File: config.mk
export PLATFORM = asap7
export DESIGN_NAME = tanh_lut_loader
export DESIGN_NICKNAME = d
export VERILOG_FILES = /design/src/rtl/tanh_pkg.sv /design/src/rtl/lut_checksum.sv /design/src/rtl/tanh_lut_loader.sv
export SDC_FILE = /design/constraint.sdc
export NUM_CORES = 1
export LEC_CHECK = 0
export ABC_CLOCK_PERIOD_IN_PS = 810
export BUFFER_PORTS_ARGS = -buffer_cell BUFx2_ASAP7_75t_R
export CORE_MARGIN = 1
export CORE_UTILIZATION = 65
export CORNER = BC
export DETAILED_ROUTE_END_ITERATION = 16
export PLACE_DENSITY = 0.88
export SLEW_MARGIN = 20
export SYNTH_ARGS = -nofsm -noshare
export SYNTH_HDL_FRONTEND = slang
export SYNTH_HIERARCHICAL = 1
export SYNTH_MINIMUM_KEEP_SIZE = 0
export SYNTH_SLANG_ARGS = --single-unit
File: constraint.sdc
# times in ps, capacitances in fF
create_clock -name clk -period 810 [get_ports clk]
set_clock_uncertainty 15 [all_clocks]
set_input_delay 162 -clock clk [delete_from_list [all_inputs] [get_ports clk]]
set_output_delay 162 -clock clk [all_outputs]
set_load 1 [all_outputs]
File: src/rtl/tanh_pkg.sv
// Shared types and constants for the tanh lookup-table loader: FSM states,
// error causes and the fixed-point ONE used by the range check.
package tanh_pkg;

    typedef enum logic [2:0] {
        ST_IDLE   = 3'd0,
        ST_LOAD   = 3'd1,
        ST_VERIFY = 3'd2,
        ST_DONE   = 3'd3,
        ST_ERR    = 3'd4
    } state_t;

    localparam logic [1:0] ERR_NONE  = 2'd0;
    localparam logic [1:0] ERR_RANGE = 2'd1;
    localparam logic [1:0] ERR_MONO  = 2'd2;
    localparam logic [1:0] ERR_CSUM  = 2'd3;

    // 1.0 in a fixed-point format with q fractional bits.
    function automatic logic [63:0] one_of(input int unsigned q);
        return 64'd1 << q;
    endfunction

    localparam int unsigned DEFAULT_Q = 16;
    localparam logic [63:0] ONE       = one_of(DEFAULT_Q);

endpackage

File: src/rtl/lut_checksum.sv
// Running DW-bit sum modulo 2^DW with synchronous clear; sum_next exposes
// the value the register will take if the current word is accumulated.
module lut_checksum #(
    parameter int DW = 32
) (
    input  logic          clk,
    input  logic          rst,
    input  logic          clr,
    input  logic          acc,
    input  logic [DW-1:0] data,
    output logic [DW-1:0] sum,
    output logic [DW-1:0] sum_next
);

    assign sum_next = sum + data;

    always_ff @(posedge clk or posedge rst) begin
        if (rst) begin
            sum <= '0;
        end else if (clr) begin
            sum <= '0;
        end else if (acc) begin
            sum <= sum_next;
        end
    end

endmodule

File: src/rtl/tanh_lut_loader.sv
// Streams a tanh table into an external dual-port RAM with range and
// monotonic checks, then reads it back and compares write/read checksums.
module tanh_lut_loader
    import tanh_pkg::*;
#(
    parameter int AW = 10,
    parameter int DW = 32,
    parameter int Q  = 16
) (
    input  logic          clk,
    input  logic          rst,
    input  logic          start,
    input  logic          s_valid,
    output logic          s_ready,
    input  logic [DW-1:0] s_data,
    output logic          wr_en,
    output logic [AW-1:0] wr_addr,
    output logic [DW-1:0] wr_data,
    output logic [AW-1:0] rd_addr,
    input  logic [DW-1:0] rd_data,
    output logic          busy,
    output logic          done,
    output logic [1:0]    err_code,
    output state_t        dbg_state
);

    // Handshake: a word moves when s_valid && s_ready at a rising edge;
    // s_ready is high exactly while in LOAD, and a rejected word is consumed
    // (the loader leaves LOAD) but never written.

    localparam logic [DW-1:0] ONE_W     = DW'(one_of(Q));
    localparam logic [AW-1:0] ADDR_LAST = '1;
    localparam logic [AW:0]   VCNT_LAST = {1'b1, {AW{1'b0}}};

    state_t        state, state_nxt;
    logic [1:0]    err_q, err_nxt;
    logic [AW-1:0] addr_cnt;
    logic [AW:0]   vcnt;
    logic [DW-1:0] prev_word;

    logic          xfer;
    logic          range_bad;
    logic          mono_bad;
    logic          wr_fire;
    logic          start_ok;
    logic          rd_vld;
    logic [DW-1:0] wr_sum, wr_sum_next;
    logic [DW-1:0] rd_sum, rd_sum_next;

    assign xfer      = (state == ST_LOAD) && s_valid;
    assign range_bad = s_data[DW-1] || (s_data > ONE_W);
    assign mono_bad  = (addr_cnt != '0) && (s_data < prev_word);
    assign wr_fire   = xfer && !range_bad && !mono_bad;
    assign start_ok  = start && ((state == ST_IDLE) || (state == ST_DONE) || (state == ST_ERR));
    // Read data lags the address by one cycle, so sweep cycle k sums address k-1.
    assign rd_vld    = (state == ST_VERIFY) && (vcnt != '0);

    lut_checksum #(.DW(DW)) u_wr_csum (
        .clk      (clk),
        .rst      (rst),
        .clr      (start_ok),
        .acc      (wr_fire),
        .data     (s_data),
        .sum      (wr_sum),
        .sum_next (wr_sum_next)
    );

    lut_checksum #(.DW(DW)) u_rd_csum (
        .clk      (clk),
        .rst      (rst),
        .clr      (start_ok),
        .acc      (rd_vld),
        .data     (rd_data),
        .sum      (rd_sum),
        .sum_next (rd_sum_next)
    );

    always_comb begin
        state_nxt = state;
        err_nxt   = err_q;
        unique case (state)
            ST_IDLE, ST_DONE, ST_ERR: begin
                if (start_ok) begin
                    state_nxt = ST_LOAD;
                    err_nxt   = ERR_NONE;
                end
            end
            ST_LOAD: begin
                if (xfer) begin
                    if (range_bad) begin
                        state_nxt = ST_ERR;
                        err_nxt   = ERR_RANGE;
                    end else if (mono_bad) begin
                        state_nxt = ST_ERR;
                        err_nxt   = ERR_MONO;
                    end else if (addr_cnt == ADDR_LAST) begin
                        state_nxt = ST_VERIFY;
                    end
                end
            end
            ST_VERIFY: begin
                // The last read word is still in flight, so compare with sum_next.
                if (vcnt == VCNT_LAST) begin
                    if (rd_sum_next == wr_sum) begin
                        state_nxt = ST_DONE;
                    end else begin
                        state_nxt = ST_ERR;
                        err_nxt   = ERR_CSUM;
                    end
                end
            end
            default: begin
                state_nxt = ST_IDLE;
                err_nxt   = ERR_NONE;
            end
        endcase
    end

    always_ff @(posedge clk or posedge rst) begin
        if (rst) begin
            state     <= ST_IDLE;
            err_q     <= ERR_NONE;
            addr_cnt  <= '0;
            vcnt      <= '0;
            prev_word <= '0;
        end else begin
            state <= state_nxt;
            err_q <= err_nxt;
            if (start_ok) begin
                addr_cnt  <= '0;
                prev_word <= '0;
            end else if (wr_fire) begin
                addr_cnt  <= addr_cnt + AW'(1);
                prev_word <= s_data;
            end
            if (state == ST_VERIFY) begin
                vcnt <= vcnt + (AW+1)'(1);
            end else begin
                vcnt <= '0;
            end
        end
    end

    // wr_sum_next is only consumed through the write path; keep it observable.
    logic unused_wr_next;
    assign unused_wr_next = ^wr_sum_next;

    assign s_ready   = (state == ST_LOAD);
    assign wr_en     = wr_fire;
    assign wr_addr   = addr_cnt;
    assign wr_data   = wr_fire ? s_data : '0;
    assign rd_addr   = ((state == ST_VERIFY) && (vcnt != VCNT_LAST)) ? vcnt[AW-1:0] : '0;
    assign busy      = (state == ST_LOAD) || (state == ST_VERIFY);
    assign done      = (state == ST_DONE);
    assign err_code  = err_q;
    assign dbg_state = state;

endmodule

# After elaboration in Yosys (flattened, before gate mapping)
# Cells that the tools add are included.
[op_classes]
reduce_logical = 21
add_sub_neg = 4
n_mux = 26
magnitude_cmp = 2
eq_ne = 14
[ops]
columns = ["operator", "n"]
rows = [
  ["32-bit 2-to-1 mux", 7],
  ["32-bit adder", 2],
  ["32-bit equality test", 1],
  ["32-bit by 17-bit > comparator with 1-bit output (second input constant)", 1],
  ["32-bit < comparator", 1],
  ["10-bit 2-to-1 mux", 3],
  ["3-bit 2-to-1 mux", 7],
  ["2-bit 2-to-1 mux", 6],
  ["11-bit by 1-bit adder with 11-bit output (second input constant)", 1],
  ["11-bit equality test (second input constant)", 1],
  ["11-bit 2-to-1 mux", 1],
  ["11-bit inequality test (second input constant)", 1],
  ["11-bit nonzero test", 1],
  ["10-bit by 1-bit adder with 10-bit output (second input constant)", 1],
  ["10-bit equality test (second input constant)", 1],
  ["10-bit nonzero test", 1],
  ["3-bit one-hot mux with 3 select lines", 1],
  ["1-bit logical AND", 7],
  ["3-bit by 2-bit equality test with 1-bit output (second input constant)", 2],
  ["2-bit one-hot mux with 3 select lines", 1],
  ["5-bit AND reduction", 1],
  ["1-bit logical OR", 4],
  ["2-bit by 1-bit inequality test with 1-bit output (second input constant)", 2],
  ["2-bit inequality test (second input constant)", 2],
  ["9 further kinds", 11],
]
[word_totals]
in_bits = 68
register_bits = 122
word_cells = 74

# Longest topological paths before layout
[depth]
word_depth = 7
depth_mapped = 18
depth_no_buf = 18

# By module
# Netlist, hierarchy kept.
[modules_own_cells]
columns = ["module", "instances", "cells_each", "area_each_um2"]
rows = [
  ["lut_checksum", 2, 476, 60.565],
  ["tanh_lut_loader", 1, 437, 61.236],
]

# Least setup slack after synthesis
# Ideal clock, no wire load.
[synth_timing]
path_kind = "in2out"
start = "in s_data[28]"
end = "out wr_data[10]"
path_slack_ps = 286.0
t_required_ps = 633.0
t_arrival_ps = 347.0
stages = 8
path_cell_list = "OR4x1 OR5x1 OR5x1 NOR3x1 OA211x2 BUFx12f BUFx12f AND2x4"
[synth_between]
elab_chain_len = 6
word_cells_on_any_way = 9
classes_between = "order compare: 2; mux: 1; reduce/logical: 6"
[synth_rtl]
columns = ["element", "line_no", "rtl"]
rows = [
  ["start, declared", "tanh_lut_loader.sv:15", "input logic [DW-1:0] s_data,"],
  ["32-bit by 17-bit > comparator with 1-bit output", "tanh_lut_loader.sv:51", "assign range_bad = s_data[DW-1] || (s_data > ONE_W);"],
  ["1-bit logical OR", "tanh_lut_loader.sv:51", ""],
  ["1-bit logical NOT", "tanh_lut_loader.sv:53", "assign wr_fire = xfer && !range_bad && !mono_bad;"],
  ["1-bit logical AND", "tanh_lut_loader.sv:53", ""],
  ["1-bit logical AND *", "tanh_lut_loader.sv:53", ""],
  ["32-bit 2-to-1 mux *", "tanh_lut_loader.sv:151", "assign wr_data = wr_fire ? s_data : '0;"],
  ["end, declared", "tanh_lut_loader.sv:18", "output logic [DW-1:0] wr_data,"],
]
# Every way passes the cells marked *; elsewhere a longest branch is shown, timed or not.

# Final worst setup path
[layout_timing]
start = "in s_data[7]"
end = "out wr_en"
[layout_between]
elab_chain_len = 5
word_cells_on_any_way = 8
classes_between = "order compare: 2; reduce/logical: 6"
[layout_rtl]
columns = ["element", "line_no", "rtl"]
rows = [
  ["32-bit by 17-bit > comparator with 1-bit output", "tanh_lut_loader.sv:51", ""],
  ["1-bit logical OR", "tanh_lut_loader.sv:51", ""],
  ["1-bit logical NOT", "tanh_lut_loader.sv:53", ""],
  ["1-bit logical AND", "tanh_lut_loader.sv:53", ""],
  ["1-bit logical AND *", "tanh_lut_loader.sv:53", ""],
  ["end, declared", "tanh_lut_loader.sv:16", "output logic wr_en,"],
]
# Marks and branches as above.

==> metrics.txt <==
status=complete, no violations; vias in the first global route=12700; slew margin rel.=28.1%; most common cell after layout, fill and taps aside=AND2x2; final hold vios=0; post-layout util=72.7%; largest net degree at the start of global routing=59; Hold Startpoint=err_code[1]$_DFFE_PP0P_; CP dominant cell by count=OA211x2; Layout area overhead=10.6%; PortBufs=113; fin crit period=620 ps; die extent in y=18.6 µm; type of the tightest min-delay check=register to register; DR WL/cell=2.39 µm; DR pass1 iterations=4; Mapped Cells=1367; Worst setup SP type=input pin; Final ANT Viol Nets=0; Fillers=1393; Root Buffer=BUFx4; multi-input logic area=122 µm²; floorplan core area=273 µm²; clk sinks=122; Leak=128 nW; setup_tns=0 ps; gr ovfl total=0; H-tree depth=4; mean area per synthesized cell=0.131 µm²; hold_buf cts=0; RR Endpoint=u_wr_csum/sum[23]$_DFFE_PP0P_; Worst-Margin Slew=230 ps; Worst-Skew Late Latency=64 ps; most frequent cells in the layout=AND2x2 (148), DFFASRHQNx1 (122), TIEHIx1 (122), BUFx2 (113), INVx1 (99); Die W=18.6 µm; Largest stage delay, worst path=51 ps; CP arrival=443 ps; clk buf depth=2; RD Place Congestion=0.633; Row Count=61; Req. time, crit path=633 ps; Slew Limit Fails=0; max_cap viols=0; n_diodes=0; post_cts resized=0; PwrDens=3790 nW/µm²; TritonCTS clock tree=built; RSZ-0062 raised after global routing=false; worst hold endpoint=err_code[1]$_DFFE_PP0P_; register area=46.2 µm²; Num CTS Buffers=17; hold path depth=1; hpwl dp=3210 µm; Max Freq=1610 MHz; via count=14100; I/O pin cnt=129; Remaining DRCs=0; Worst setup EP type=output pin; share of cells above drive strength 1=44.8%; Tot GR Track Use=14.4%; final setup fails=0; Die Area=347 µm²; Total Power Consumption=0.752 mW; slowest CP cell=BUFx3; R2R cell count=12; Crit Path Category=input pin to output pin; CP cell instances=BUFx2 > XOR2x2 > OA211x2 > OA211x2 > OA211x2 > AO211x2 > OA211x2 > BUFx3 > BUFx2; Yosys Warn Count=34; synthesized area=180 µm²; crit path max fanout=37; 1st-iter DRT viols=438; Worst VDD drop=2.97 mV; R2R Setup Slk=355 ps; Total Wirelength=4110 µm; nets@finish=1659; Tcrit/Tclk final=76.5%; worst r2r src=prev_word[30]$_DFFE_PP0P_; first-pass GRT wire length=6420 µm; Initial Util=65.7%; setup bufs post-CTS=0; clk slew on worst S/H paths=12 ps; routed vias/inst=8.19
-- state kept, by name (all words and copies together) (netlist names) --
name and cells:
u_wr_csum/sum 32, dbg_state 3, wr_addr 10, err_code 2, prev_word 32, vcnt 11, u_rd_csum/sum 32
-- per-layer routing --
metal	vias to the layer above	track usage, %	routed length, µm
M2	7685	33.0	1370
M1	5103	-	-
M4	117	3.83	578
M3	1217	30.0	2050
M6	0	0	3
M5	2	3.36	111
M7	-	0	0
-- final cells by class --
| class | count | area share [%] |
|---|---|---|
| tie cells | 137 | 3.02 |
| well taps | 122 | 1.79 |
| inverters | 135 | 3.24 |
| clock inverters | 11 | 0.595 |
| flip-flops and latches | 122 | 23.3 |
| multi-input cells | 1061 | 61.7 |
| clock buffers | 21 | 2.14 |
| repair buffers | 115 | 4.24 |
-- critical path, delay by kind of cell --
family	cells	cell delay (ps)
compound gates	5	139
buf+inv	3	102
xor+xnor	1	23
-- per-stage QoR --
stage	instance area (µm²)	hold WS (ps)	instances	setup slack [ps]
2_1_floorplan	185	22.3	1500	286
3_3_place_gp	193	23.5	1692	194
3_5_place_dp	193	25.1	1692	192
4_1_cts	198	25.4	1724	192
5_1_grt	198	27.2	1724	182
6_report	198	25.0	1724	190
-- how the worst max path moves through the flow --
stage | startpoint | to
2_1_floorplan | s_data[28] | wr_data[10]
3_3_place_gp | s_data[7] | wr_en
3_5_place_dp | s_data[7] | wr_en
4_1_cts | s_data[7] | wr_en
5_1_grt | s_data[6] | wr_en
6_report | s_data[7] | wr_en
-- where the power goes --
group | switching [mW] | internal, mW | total [mW]
sequential | 0.0142 | 0.149 | 0.163
combinational | 0.177 | 0.146 | 0.324
clock | 0.111 | 0.155 | 0.266
total | 0.302 | 0.450 | 0.752
(Power assumes the default switching activity.)
